==> config.mk <==
export PLATFORM = ihp-sg13g2
export DESIGN_NAME = debounce_bank
export DESIGN_NICKNAME = d
export VERILOG_FILES = /design/src/rtl/debounce_bank.sv
export SDC_FILE = /design/constraint.sdc
export NUM_CORES = 1
export LEC_CHECK = 0
export BUFFER_PORTS_ARGS = -buffer_cell sg13g2_buf_1
export CORE_MARGIN = 20
export CORE_UTILIZATION = 54
export DETAILED_ROUTE_END_ITERATION = 16
export PLACE_DENSITY = 0.82
export SLEW_MARGIN = 20
export SYNTH_ARGS = -nofsm -noshare
export SYNTH_HDL_FRONTEND = slang
export SYNTH_SLANG_ARGS = --single-unit
==> constraint.sdc <==
create_clock -name clk_in -period 4.1 [get_ports clk_in]
set_input_delay 0.615 -clock clk_in [delete_from_list [all_inputs] [get_ports clk_in]]
set_output_delay 0.615 -clock clk_in [all_outputs]
set_load 0.05 [all_outputs]
==> src/rtl/debounce_bank.sv <==
// +--------------------------------------------------------------------------+
// | debounce_bank: multi-channel input debouncer with edge and auto-repeat   |
// | strobes.                                       Revision: 1.0             |
// +--------------------------------------------------------------------------+
`default_nettype none

module debounce_bank #(
  parameter int CHANNELS      = 4,
  parameter int DB_COUNT      = 1_000_000,
  parameter int REPEAT_EN     = 1,
  parameter int REPEAT_DELAY  = 32_500_000,
  parameter int REPEAT_PERIOD = 6_500_000
) (
  input  logic                clk_in,
  input  logic                rst_in,
  input  logic [CHANNELS-1:0] noisy_in,
  output logic [CHANNELS-1:0] clean_out,
  output logic [CHANNELS-1:0] rise_out,
  output logic [CHANNELS-1:0] fall_out,
  output logic [CHANNELS-1:0] repeat_out
);

  localparam int            CW      = (DB_COUNT > 1) ? $clog2(DB_COUNT) : 1;
  localparam logic [CW-1:0] CNT_MAX = CW'(DB_COUNT - 1);

  localparam int RMAX = (REPEAT_DELAY > REPEAT_PERIOD) ? REPEAT_DELAY : REPEAT_PERIOD;
  localparam int RW   = (RMAX > 1) ? $clog2(RMAX) : 1;
  localparam logic [RW-1:0] DELAY_MAX  = RW'(REPEAT_DELAY - 1);
  localparam logic [RW-1:0] PERIOD_MAX = RW'(REPEAT_PERIOD - 1);

  typedef enum logic [1:0] {
    RS_IDLE   = 2'd0,
    RS_DELAY  = 2'd1,
    RS_PERIOD = 2'd2
  } rep_state_t;

  logic [CHANNELS-1:0] s1;
  logic [CHANNELS-1:0] s2;
  logic [CHANNELS-1:0] rise_evt;
  logic [CHANNELS-1:0] fall_evt;

  always_ff @(posedge clk_in) begin
    if (rst_in) begin
      s1 <= '0;
      s2 <= '0;
    end else begin
      s1 <= noisy_in;
      s2 <= s1;
    end
  end

  for (genvar i = 0; i < CHANNELS; i++) begin : g_chan
    logic          cand;
    logic [CW-1:0] cnt;
    logic          clean_q;
    logic          rise_q;
    logic          fall_q;
    logic          sat;

    // Saturated and stable: the candidate is now the debounced level.
    assign sat         = (s2[i] == cand) && (cnt == CNT_MAX);
    assign rise_evt[i] = sat && cand && !clean_q;
    assign fall_evt[i] = sat && !cand && clean_q;

    always_ff @(posedge clk_in) begin
      if (rst_in) begin
        cand    <= 1'b0;
        cnt     <= '0;
        clean_q <= 1'b0;
        rise_q  <= 1'b0;
        fall_q  <= 1'b0;
      end else begin
        rise_q <= rise_evt[i];
        fall_q <= fall_evt[i];
        if (s2[i] != cand) begin
          cand <= s2[i];
          cnt  <= '0;
        end else if (cnt == CNT_MAX) begin
          clean_q <= cand;
        end else begin
          cnt <= cnt + 1'b1;
        end
      end
    end

    assign clean_out[i] = clean_q;
    assign rise_out[i]  = rise_q;
    assign fall_out[i]  = fall_q;
  end

  if (REPEAT_EN != 0) begin : g_repeat
    for (genvar i = 0; i < CHANNELS; i++) begin : g_rep_chan
      rep_state_t    st;
      rep_state_t    st_n;
      logic [RW-1:0] rcnt;
      logic [RW-1:0] rcnt_n;
      logic          rep_q;
      logic          rep_n;

      always_ff @(posedge clk_in) begin
        if (rst_in) begin
          st    <= RS_IDLE;
          rcnt  <= '0;
          rep_q <= 1'b0;
        end else begin
          st    <= st_n;
          rcnt  <= rcnt_n;
          rep_q <= rep_n;
        end
      end

      // A release wins over a terminal count landing in the same cycle.
      always_comb begin
        st_n   = st;
        rcnt_n = rcnt;
        rep_n  = 1'b0;
        if (fall_evt[i]) begin
          st_n   = RS_IDLE;
          rcnt_n = '0;
        end else begin
          case (st)
            RS_IDLE: begin
              if (rise_evt[i]) begin
                rep_n  = 1'b1;
                rcnt_n = '0;
                st_n   = RS_DELAY;
              end
            end
            RS_DELAY: begin
              if (rcnt == DELAY_MAX) begin
                rep_n  = 1'b1;
                rcnt_n = '0;
                st_n   = RS_PERIOD;
              end else begin
                rcnt_n = rcnt + 1'b1;
              end
            end
            RS_PERIOD: begin
              if (rcnt == PERIOD_MAX) begin
                rep_n  = 1'b1;
                rcnt_n = '0;
              end else begin
                rcnt_n = rcnt + 1'b1;
              end
            end
            default: begin
              st_n   = RS_IDLE;
              rcnt_n = '0;
            end
          endcase
        end
      end

      assign repeat_out[i] = rep_q;
    end
  end else begin : g_no_repeat
    assign repeat_out = '0;
  end

endmodule

`default_nettype wire
# Yosys cells after proc, flatten, opt, wreduce, memory -nomap -nowiden
# Cells that the tools add are included.
[word_totals]
ff_bits = 216
input_bits = 6
output_inout_bits = 16
wordCells = 178
[classes]
add_sub_neg = 8
n_eq_ne = 36
mux = 44
bitwise = 8
n_reduce_logical = 48
[op_table]
columns = ["cell", "n"]
rows = [
  ["2-to-1 mux 25 bit", 12],
  ["case mux 25 bit (3 select lines)", 4],
  ["adder 25 x 1 -> 25 bit, second input constant", 4],
  ["equality test 25 x 23 -> 1 bit, second input constant", 4],
  ["equality test 25 bit, second input constant", 4],
  ["adder 20 x 1 -> 20 bit, second input constant", 4],
  ["equality test 20 bit, second input constant", 4],
  ["case mux 2 bit (3 select lines)", 4],
  ["logical AND 1 bit", 20],
  ["2-to-1 mux 2 bit", 8],
  ["inequality test 2 bit, second input constant", 8],
  ["OR reduction 2 bit", 8],
  ["2-to-1 mux 1 bit", 12],
  ["case mux 1 bit (3 select lines)", 4],
  ["AND reduction 3 bit", 4],
  ["equality test 2 x 1 -> 1 bit, second input constant", 4],
  ["equality test 2 bit, second input constant", 4],
  ["zero test 1 bit", 8],
  ["zero test 2 bit", 4],
  ["NOT 1 bit", 8],
  ["AND reduction 2 bit", 4],
  ["equality test 1 bit", 4],
  ["inequality test 1 bit", 4],
]

# Longest topological paths before layout
# Gate-level depths: netlist (run 1).
[depth]
word_depth = 6
ltp_mapped = 11

# Worst setup path before layout (run 1)
# OpenSTA, ideal clock, no wires.
[synth_timing]
path_type = "input port to flip-flop"
startpoint = "input port rst_in"
endpoint = "register g_repeat.g_rep_chan[2].rcnt[14]"
setup_ns = 0.121
arrival_ns = 1.373
required_ns = 3.979
path_slack_ns = 2.606
cell_stages = 7
n_path_buf = 3
cell_sequence = "buf_1 inv_1 buf_1 nand2_1 a21o_1 buf_1 nor2_1"
[synth_between]
elab_chain_cells = 1
[synth_rtl]
columns = ["item", "line", "rtl"]
rows = [
  ["start: declaration", "15", "input logic rst_in,"],
  ["OR reduction 2 bit (no line)", "--", ""],
  ["end signal: assignment", "107", "rcnt <= rcnt_n;"],
  ["end: declaration", "95", "logic [RW-1:0] rcnt;"],
]
# Every way passes these cells.
# A chain may end at the register's enable or synchronous reset.

# Final worst setup path (run 1)
[layout_timing]
startpoint = "register g_chan[3].cnt[0]"
endpoint = "register g_repeat.g_rep_chan[3].rcnt[20]"
[layout_between]
elab_chain_cells = 5
word_cells_on_any_way = 8
classes_between = "eq/ne: 2; reduce/logical: 6"
[layout_rtl]
columns = ["item", "line", "rtl"]
rows = [
  ["start: declaration", "54", "logic [CW-1:0] cnt;"],
  ["start signal: assignment", "81", "cnt <= cnt + 1'b1;"],
  ["equality test 20 bit *", "61", "assign sat = (s2[i] == cand) && (cnt == CNT_MAX);"],
  ["logical AND 1 bit *", "61", ""],
  ["logical AND 1 bit, on equally long branches (2 in a row)", "62, 63", ""],
  ["inequality test 2 bit (no line) / OR reduction 2 bit (equally long branches)", "--", ""],
  ["end signal: assignment", "107", ""],
  ["end: declaration", "95", ""],
]
# Mark *: on every way between the ends. The rest lies on a longest branch, timed or not.

==> results of run 1 <==
flip-flops by register name (all words and copies together), names as in the netlist:
register / count
g_repeat.g_rep_chan.rcnt: 100
g_chan.cnt: 80
g_repeat.g_rep_chan.st: 8
g_chan.cand: 4
g_chan.clean_q: 4
g_chan.fall_q: 4
g_chan.rise_q: 4
g_repeat.g_rep_chan.rep_q: 4
s1: 4
s2: 4
cell usage in the layout, fill, tap and decap left out, drive strengths merged, types with 35 or more instances in the layout:
| cell type | Yosys | layout |
|---|---|---|
| xnor2 | 89 | 89 |
| buf | 116 | 93 |
| nor3 | 35 | 35 |
| dfrbpq | 216 | 216 |
| inv | 49 | 49 |
| nand2 | 99 | 99 |
| nor4 | 38 | 38 |
| tiehi | 1 | 216 |
| a21oi | 82 | 82 |
| nor2 | 198 | 198 |
| nand4 | 58 | 58 |
| xor2 | 52 | 52 |
| nand3 | 62 | 62 |
| o21ai | 52 | 52 |
layout make-up:
| type | count | share of cell area (%) |
|---|---|---|
| multi-input combinational | 965 | 40.8 |
| timing repair buffer | 60 | 1.81 |
| clock buffer | 33 | 5.77 |
| sequential | 216 | 44.0 |
| tie | 216 | 6.52 |
| inverter | 49 | 1.11 |
logic make-up (layout without fill, tap and decap cells):
kind of cell / after synthesis / count (layout) / share of synthesized area (%)
compound gates: 163 / 163 / 7.29
mux: 8 / 8 / 0.668
xor+xnor: 141 / 141 / 9.42
simple gates: 653 / 653 / 27.8
buf+inv: 165 / 142 / 6.11
flops: 216 / 216 / 48.7
other cells: 1 / 216 / 0.0334
metal layers:
layer	wire length [microns]	part of all wire [%]	vias up
Metal1	-	-	4874
Metal5	0	0	-
Metal4	954	3.0	0
Metal2	17800	55	4083
Metal3	13300	42	216
power groups by stage:
stage                     Clock, W  Combinational, W  Sequential, W
final                      0.00165         0.0000701        0.00288
after global routing       0.00176         0.0000813        0.00288
after CTS                  0.00168         0.0000671        0.00288
after detailed placement         0         0.0000666        0.00290
after global placement           0         0.0000659        0.00290
after floorplan                  0         0.0000614        0.00290
worst max path at each step:
stage | slack, ns | from | to
3_5_place_dp | 2.18 | g_chan[3].cnt[1]$_SDFFE_PP0N_ | g_repeat.g_rep_chan[3].rcnt[20]$_SDFFE_PP0P_
6_report | 2.19 | g_chan[3].cnt[0]$_SDFFE_PP0N_ | g_repeat.g_rep_chan[3].rcnt[20]$_SDFFE_PP0P_
5_1_grt | 1.99 | g_chan[3].cnt[1]$_SDFFE_PP0N_ | g_repeat.g_rep_chan[3].rcnt[15]$_SDFFE_PP0P_
4_1_cts | 2.18 | g_chan[3].cnt[1]$_SDFFE_PP0N_ | g_repeat.g_rep_chan[3].rcnt[20]$_SDFFE_PP0P_
3_3_place_gp | 2.25 | g_chan[3].cnt[1]$_SDFFE_PP0N_ | g_repeat.g_rep_chan[3].rcnt[20]$_SDFFE_PP0P_
2_1_floorplan | 2.61 | rst_in | g_repeat.g_rep_chan[2].rcnt[14]$_SDFFE_PP0P_
through the flow:
stage	utilization [%]	power (W)	area, sq um
after global routing	61.1	0.00472	24100
after detailed placement	57.6	0.00297	22700
final	61.1	0.00460	24100
after CTS	61.1	0.00463	24100
after global placement	57.6	0.00297	22700
after floorplan	-	0.00296	23300
==> impl_metrics.tcl, run 1 <==
set metrics [dict create \
    netlist_instances 1347 \
    ys.flop_type "dfrbpq_1" \
    metal4_usage_pct 0.0150 \
    cts_sinks 216 \
    skew_ns 0.00863 \
    start_kind "register" \
    p_clk_share_pct 35.9 \
    num_antenna_cells 0 \
    root_buffer "buf_8" \
    grt_max_degree 9 \
    drt_pass1_iterations 5 \
    internal-power_w 0.00396 \
    critical_path.most_common_cell "buf_1" \
    critPathSlowestCell "nor4_2" \
    path_buf_inv 2 \
    drt_wl_total_microns 32100 \
    switching_share_pct 14.0 \
    grt_pass1_vias 9220 \
    final_cell_count_no_fill 1539 \
    drcViolationCount 0 \
    cts_buffer_depth 3 \
    gp_congestion 0.475 \
    tritoncts "built" \
    fp.dieArea_sq_mm 0.0579 \
    finalWorstSetupSlack_ns 2.19 \
    hpwlAfterDp_microns 24300 \
    hold_start "s1[1]$_SDFF_PP0_" \
    whs_endpoint "s2[1]$_SDFF_PP0_" \
    vias_per_cell 5.96 \
    clkLatencyLatePin_ns 0.30 \
    synth_top_area_share_pct 48.7 \
    num-fill-cells 1978 \
    via_count 9173 \
    power_per_cell_area_mw_per_mm2 191 \
    yosys.area.top_type "dfrbpq_1" \
    synth.area.top_cells "dfrbpq_1 (49%), nor2_1 (6.5%), xnor2_1 (5.9%)" \
    ant_nets 0 \
    syn_avg_cell_area_sq_um 16.1 \
    crit_type "reg -> reg" \
    holdPathStages 1 \
    r2r-start "g_chan[3].cnt[0]$_SDFFE_PP0N_" \
    grt_usage_pct 7.32 \
    critical-path-top-delay-family "simple AND/OR/NAND/NOR gates" \
    metal3_usage_pct 11.1 \
    seq_power_share_pct 62.5 \
    yosysMostFrequentCell "dfrbpq_1" \
    whs_ns 0.256 \
    wl_per_cell_microns 20.9 \
    hold_violations 0 \
    top_usage_layer "Metal2" \
    synth_commonest_cells "dfrbpq_1 (216), nor2_1 (196), nand2_1 (99)" \
    start_util_pct 55.2 \
    period_share_pct 46.6 \
    antenna_found_initial 0 \
    maxSlewHeadroom_pct 83.9 \
    use_metal2_pct 19.0 \
    holdCritPathClass "reg -> reg" \
    multi_input_area_sq_mm 0.00982 \
    dp_slack_ns 2.18 \
    cts.clk_slew.worst_paths_ns 0.03 \
    drive_gt1_share_pct 3.38 \
    rsz0062_at_grt "no" \
    regArea_sq_mm 0.0106 \
    cts_max_level 2 \
    cts.repair.resized 0 \
    portBuffers 21 \
    n_tap_cell 0 \
    slowest_delay_ns 0.33 \
    ir_drop_v 0.00193 \
    r2r_slack_ns 2.19 \
    critPathArrivalTime_ns 2.09 \
    drv_cap 0 \
    die_w_microns 241 \
    crit_fanout 7 \
    timing.fmax_ghz 0.523 \
    drt_iter0_drc 527 \
    slew_viol_final 0 \
    placed_cells 1506 \
    die_y_microns 241 \
    areaGrowthSynthToFinish_pct 10.7 \
    switching_power_w 0.000643 \
    yosysSeqAreaShare_pct 48.7 \
    ff2ff_path_depth 8 \
    end_kind "register" \
    cp_cell_sequence "nand3_1 > nor4_2 > a21oi_1 > buf_1 > buf_1 > nor4_1 > xnor2_1 > nor2_1" \
    fp-row-count 52 \
    cp.depth 8 \
    nNetsFinal 1546 \
    required_ns 4.28 \
    outcome "finished, final reports clean" \
    ys_types 35 \
    yosysWarnings 1 \
    p_leak_nw 1070 \
    tightest_slew_ns 0.405 \
    drv_fanout 0 \
    core-area_sq_mm 0.0393 \
    regToRegEndpoint "g_repeat.g_rep_chan[3].rcnt[20]$_SDFFE_PP0P_" \
    grt_first_pass_wirelength_microns 53700 \
    setup_violations 0 \
    synth.ff_latch_count 216 \
    ios 22 \
    fin_setup_tns_ns 0 \
    cts_setup_buffers 0 \
    cts_buffers 32 \
    grt_overflow 0 \
    postCtsHoldBufs 0 \
    min_period_ns 1.91 \
    combinationalPowerShare_pct 1.5 \
    synth_area_sq_mm 0.0217 \
]
Power figures use the tool's default switching activity.
==> run 2, diff against run 1 <==
PLACE_DENSITY = 0.85   (was 0.82)
clock period = 1.5 ns   (was 4.1 ns; I/O delays follow)
==> impl_metrics.tcl, run 2 (synthesis gave the netlist of run 1 again) <==
set metrics [dict create \
    cts.clk_slew.worst_paths_ns 0.03 \
    largest_registers "g_repeat.g_rep_chan.rcnt x100, g_chan.cnt x80, g_repeat.g_rep_chan.st x8" \
    whs_ns 0.0763 \
    tritoncts "built" \
    final_common_cell "tiehi" \
    postCtsHoldBufs 0 \
    fp-row-count 52 \
    final_cell_mix "tiehi (216), dfrbpq_1 (215), nor2_1 (196)" \
    hpwlAfterDp_microns 25600 \
    ff2ff_path_depth 7 \
    outcome "finished, final reports clean" \
    grt_pass1_vias 9584 \
    holdPathStages 2 \
    regArea_sq_mm 0.0106 \
    setup_violations 0 \
    largest_register_ffs 100 \
    gp_congestion 0.476 \
    timing.fmax_ghz 0.689 \
    placed_area_sq_mm 0.0233 \
    cts_buffer_depth 3 \
    via_count 9627 \
    critPathArrivalTime_ns 1.62 \
    num-fill-cells 1978 \
    clkLatencyLatePin_ns 0.30 \
    drt_pass1_iterations 4 \
    ios 22 \
    vias_per_cell 5.87 \
    required_ns 1.67 \
    die_y_microns 241 \
    hold_violations 0 \
    grt_overflow 0 \
    fin_setup_tns_ns 0 \
    wl_metal3_microns 14000 \
    drv_fanout 0 \
    core-area_sq_mm 0.0393 \
    regMostFlops "g_repeat.g_rep_chan.rcnt" \
    grt_usage_pct 7.75 \
    wl_metal2_microns 19100 \
    grt_max_degree 9 \
    portBuffers 21 \
    skew_ns 0.0145 \
    drcViolationCount 0 \
    route.metal4.wl_microns 1270 \
    nNetsFinal 1646 \
    root_buffer "buf_8" \
    use_metal2_pct 20.3 \
    cts_buffers 32 \
    metal4_usage_pct 0.218 \
    metal3_usage_pct 11.4 \
    num_antenna_cells 0 \
    crit_fanout 5 \
    fp.dieArea_sq_mm 0.0579 \
    crit_type "reg -> reg" \
    final_util_pct 63.6 \
    drive_gt1_share_pct 6.35 \
    ir_drop_v 0.00568 \
    slew_viol_final 0 \
    holdCritPathClass "in -> reg" \
    antenna_found_initial 0 \
    drt_wl_total_microns 34400 \
    n_tap_cell 0 \
    start_kind "register" \
    wl_per_cell_microns 21.0 \
    tightest_slew_ns 0.391 \
    multi_input_area_sq_mm 0.00999 \
    period_share_pct 96.7 \
    cts_max_level 2 \
    postLayoutCellArea_sq_mm 0.0250 \
    maxSlewHeadroom_pct 84.4 \
    end_kind "register" \
    cts_sinks 216 \
    drv_cap 0 \
    areaGrowthSynthToFinish_pct 15.2 \
    grt_first_pass_wirelength_microns 56600 \
    start_util_pct 55.2 \
    min_period_ns 1.45 \
    top_usage_layer "Metal2" \
    power_per_cell_area_mw_per_mm2 504 \
    p_leak_nw 1010 \
    drt_iter0_drc 456 \
    ant_nets 0 \
    die_w_microns 241 \
]
run 2: changes by cell type in the layout (fill, tap and decap cells not counted), sizes merged:
cell	change
buf	+100
run 2: worst paths after layout:
check | slack [ns] | from | endpoint
max | 0.05 | g_chan[0].cnt[12]$_SDFFE_PP0N_ | g_repeat.g_rep_chan[0].rcnt[4]$_SDFFE_PP0P_
min | 0.08 | noisy_in[0] | s1[0]$_SDFF_PP0_
max reg2reg | 0.05 | g_chan[0].cnt[12]$_SDFFE_PP0N_ | g_repeat.g_rep_chan[0].rcnt[4]$_SDFFE_PP0P_
min reg2reg | 0.26 | s1[3]$_SDFF_PP0_ | s2[3]$_SDFF_PP0_
run 2: cell type report:
type                    instances  share of cell area (%)
clock buffers                  33                    5.55
inverters                      49                    1.07
multi-input cells             965                    39.9
flip-flops and latches        216                    42.3
tie cells                     216                    6.26
repair buffers                160                    4.93
run 2: critical path: stages (launching register included):
cell and delay, ns:
dfrbpq_2 0.20, or4_1 0.20, nor4_2 0.22, and4_2 0.28, nor2_1 0.08, buf_2 0.11
o21ai_1 0.14, a21oi_1 0.10
run 2: stage by stage:
stage	std cells	setup slack (ns)	total power, W
after global routing	1639	-0.0225	0.0129
after global placement	1590	0.0614	0.00813
final	1639	0.0493	0.0126
after floorplan	1562	0.110	0.00809
after CTS	1623	0.0200	0.0127
after detailed placement	1590	0.0338	0.00814
run 2: power by group:
group	total (W)	internal [W]	switching, W
sequential	0.00786	0.00785	0.0000167
clock	0.00453	0.00294	0.00159
combinational	0.000222	0.0000547	0.000167
run 2: per-layer routing:
metal | part of all wire [%] | vias up
Metal5 | 0 | -
Metal4 | 3.7 | 0
Metal3 | 41 | 251
Metal2 | 56 | 4284
Metal1 | - | 5092
run 2: repair_timing:
action                                  CTS  global route
resized for setup                         0            38
endpoints found under the setup margin    0            93
endpoints found under the hold margin     0             0
setup buffers                             0            16
==> run 3, diff against run 2 <==
PLACE_DENSITY = 0.82   (was 0.85)
REMOVE_ABC_BUFFERS = 1   (was unset)
clock period = 1.65 ns   (was 1.5 ns; I/O delays follow)
==> impl_metrics.tcl, run 3 (synthesis gave the netlist of run 1 again) <==
set metrics [dict create \
    die_y_microns 241 \
    whs_ns 0.0958 \
    vias_per_cell 5.94 \
    final_util_pct 62.3 \
    cts_buffer_depth 3 \
    tightest_slew_ns 0.367 \
    grt_max_degree 9 \
    routed.top_layer "Metal4" \
    ir_drop_v 0.00858 \
    final_cell_mix "dfrbpq_1 (216), tiehi (216), nor2_1 (196)" \
    start_util_pct 55.2 \
    drv_cap 0 \
    wl_metal2_microns 18700 \
    root_buffer "buf_8" \
    wl_per_cell_microns 21.1 \
    clkLatencyLatePin_ns 0.30 \
    antenna_found_initial 0 \
    drt_iter0_drc 552 \
    route.metal4.wl_microns 1430 \
    die_w_microns 241 \
    finalWorstSetupSlack_ns 0.0700 \
    maxSlewHeadroom_pct 85.3 \
    holdPathStages 2 \
    num-fill-cells 2015 \
    cts_max_level 2 \
    areaGrowthSynthToFinish_pct 12.7 \
    drt_wl_total_microns 33600 \
    fp.dieArea_sq_mm 0.0579 \
    start_kind "register" \
    dp_slack_ns 0.0189 \
    grt_overflow 0 \
    n_tap_cell 0 \
    crit_fanout 8 \
    largest_register_ffs 100 \
    drv_fanout 0 \
    cts_buffers 32 \
    portBuffers 21 \
    p_leak_nw 1030 \
    tritoncts "built" \
    nNetsFinal 1598 \
    setup_violations 0 \
    drcViolationCount 0 \
    hold_violations 0 \
    grt_first_pass_wirelength_microns 56200 \
    regArea_sq_mm 0.0106 \
    via_count 9447 \
    outcome "finished, final reports clean" \
    wl_metal3_microns 13400 \
    timing.fmax_ghz 0.633 \
    core-area_sq_mm 0.0393 \
    ant_nets 0 \
    largest_registers "g_repeat.g_rep_chan.rcnt x100, g_chan.cnt x80, g_repeat.g_rep_chan.st x8" \
    hpwlAfterDp_microns 25200 \
    cts_sinks 216 \
    required_ns 1.82 \
    fp-row-count 52 \
    ff2ff_path_depth 9 \
    num_antenna_cells 0 \
    regMostFlops "g_repeat.g_rep_chan.rcnt" \
    holdCritPathClass "in -> reg" \
    critPathArrivalTime_ns 1.75 \
    drive_gt1_share_pct 4.34 \
    min_period_ns 1.58 \
    end_kind "register" \
    crit_type "reg -> reg" \
    drt_pass1_iterations 4 \
    grt_usage_pct 7.66 \
    skew_ns 0.00954 \
    period_share_pct 95.8 \
    slew_viol_final 0 \
    power_per_cell_area_mw_per_mm2 467 \
    grt_pass1_vias 9278 \
    ios 22 \
    cts.clk_slew.worst_paths_ns 0.03 \
    multi_input_area_sq_mm 0.00983 \
    gp_congestion 0.493 \
]
==> run 3: worst max-delay path, cell delays in order, from the launching register on <==
cell	delay, ns
dfrbpq_1	0.21
or4_1	0.23
or3_1	0.19
nor4_2	0.27
buf_2	0.15
o21ai_1	0.06
buf_4	0.10
buf_1	0.08
o21ai_1	0.09
a21oi_1	0.07
==> run 3: stage by stage <==
stage,power [W],cells,area [sq um],TNS [ns]
finish,0.0114,1591,24500,0
global route,0.0117,1591,24500,-0.0379
CTS,0.0115,1577,24400,0
detailed placement,0.00739,1544,23000,0
global placement,0.00738,1544,23000,0
floorplan,0.00733,1446,22200,-2.79
==> run 3: per-layer routing <==
metal	track usage (%)	vias up
Metal5	0	-
Metal4	0	0
Metal3	10.9	301
Metal2	20.8	4166
Metal1	-	4980
==> run 3: final timing paths <==
path	startpoint	endpoint	slack, ns
worst min register to register	s1[2]$_SDFF_PP0_	s2[2]$_SDFF_PP0_	0.26
worst max register to register	g_chan[1].cnt[11]$_SDFFE_PP0N_	g_repeat.g_rep_chan[1].rcnt[17]$_SDFFE_PP0P_	0.07
worst max-delay path	g_chan[1].cnt[11]$_SDFFE_PP0N_	g_repeat.g_rep_chan[1].rcnt[17]$_SDFFE_PP0P_	0.07
worst min-delay path	noisy_in[1]	s1[1]$_SDFF_PP0_	0.1
==> run 3: repair_timing <==
| item | CTS | global route |
|---|---|---|
| setup buffers | 0 | 14 |
| hold buffers | 0 | 0 |
| endpoints found under the hold margin | 0 | 0 |
| endpoints found under the setup margin | 0 | 45 |
| gates resized for setup | 0 | 3 |
==> run 3: final cells by class <==
type,count,share of cell area [%]
Tie cell,216,6.40
Inverter,49,1.09
Sequential cell,216,43.2
Timing Repair Buffer,112,3.54
Multi-Input combinational cell,965,40.1
Clock buffer,33,5.66
==> run 3: where the power goes <==
group,switching [W],internal (W)
Clock,0.00144,0.00267
Combinational,0.000143,0.0000407
Sequential,0.0000223,0.00713
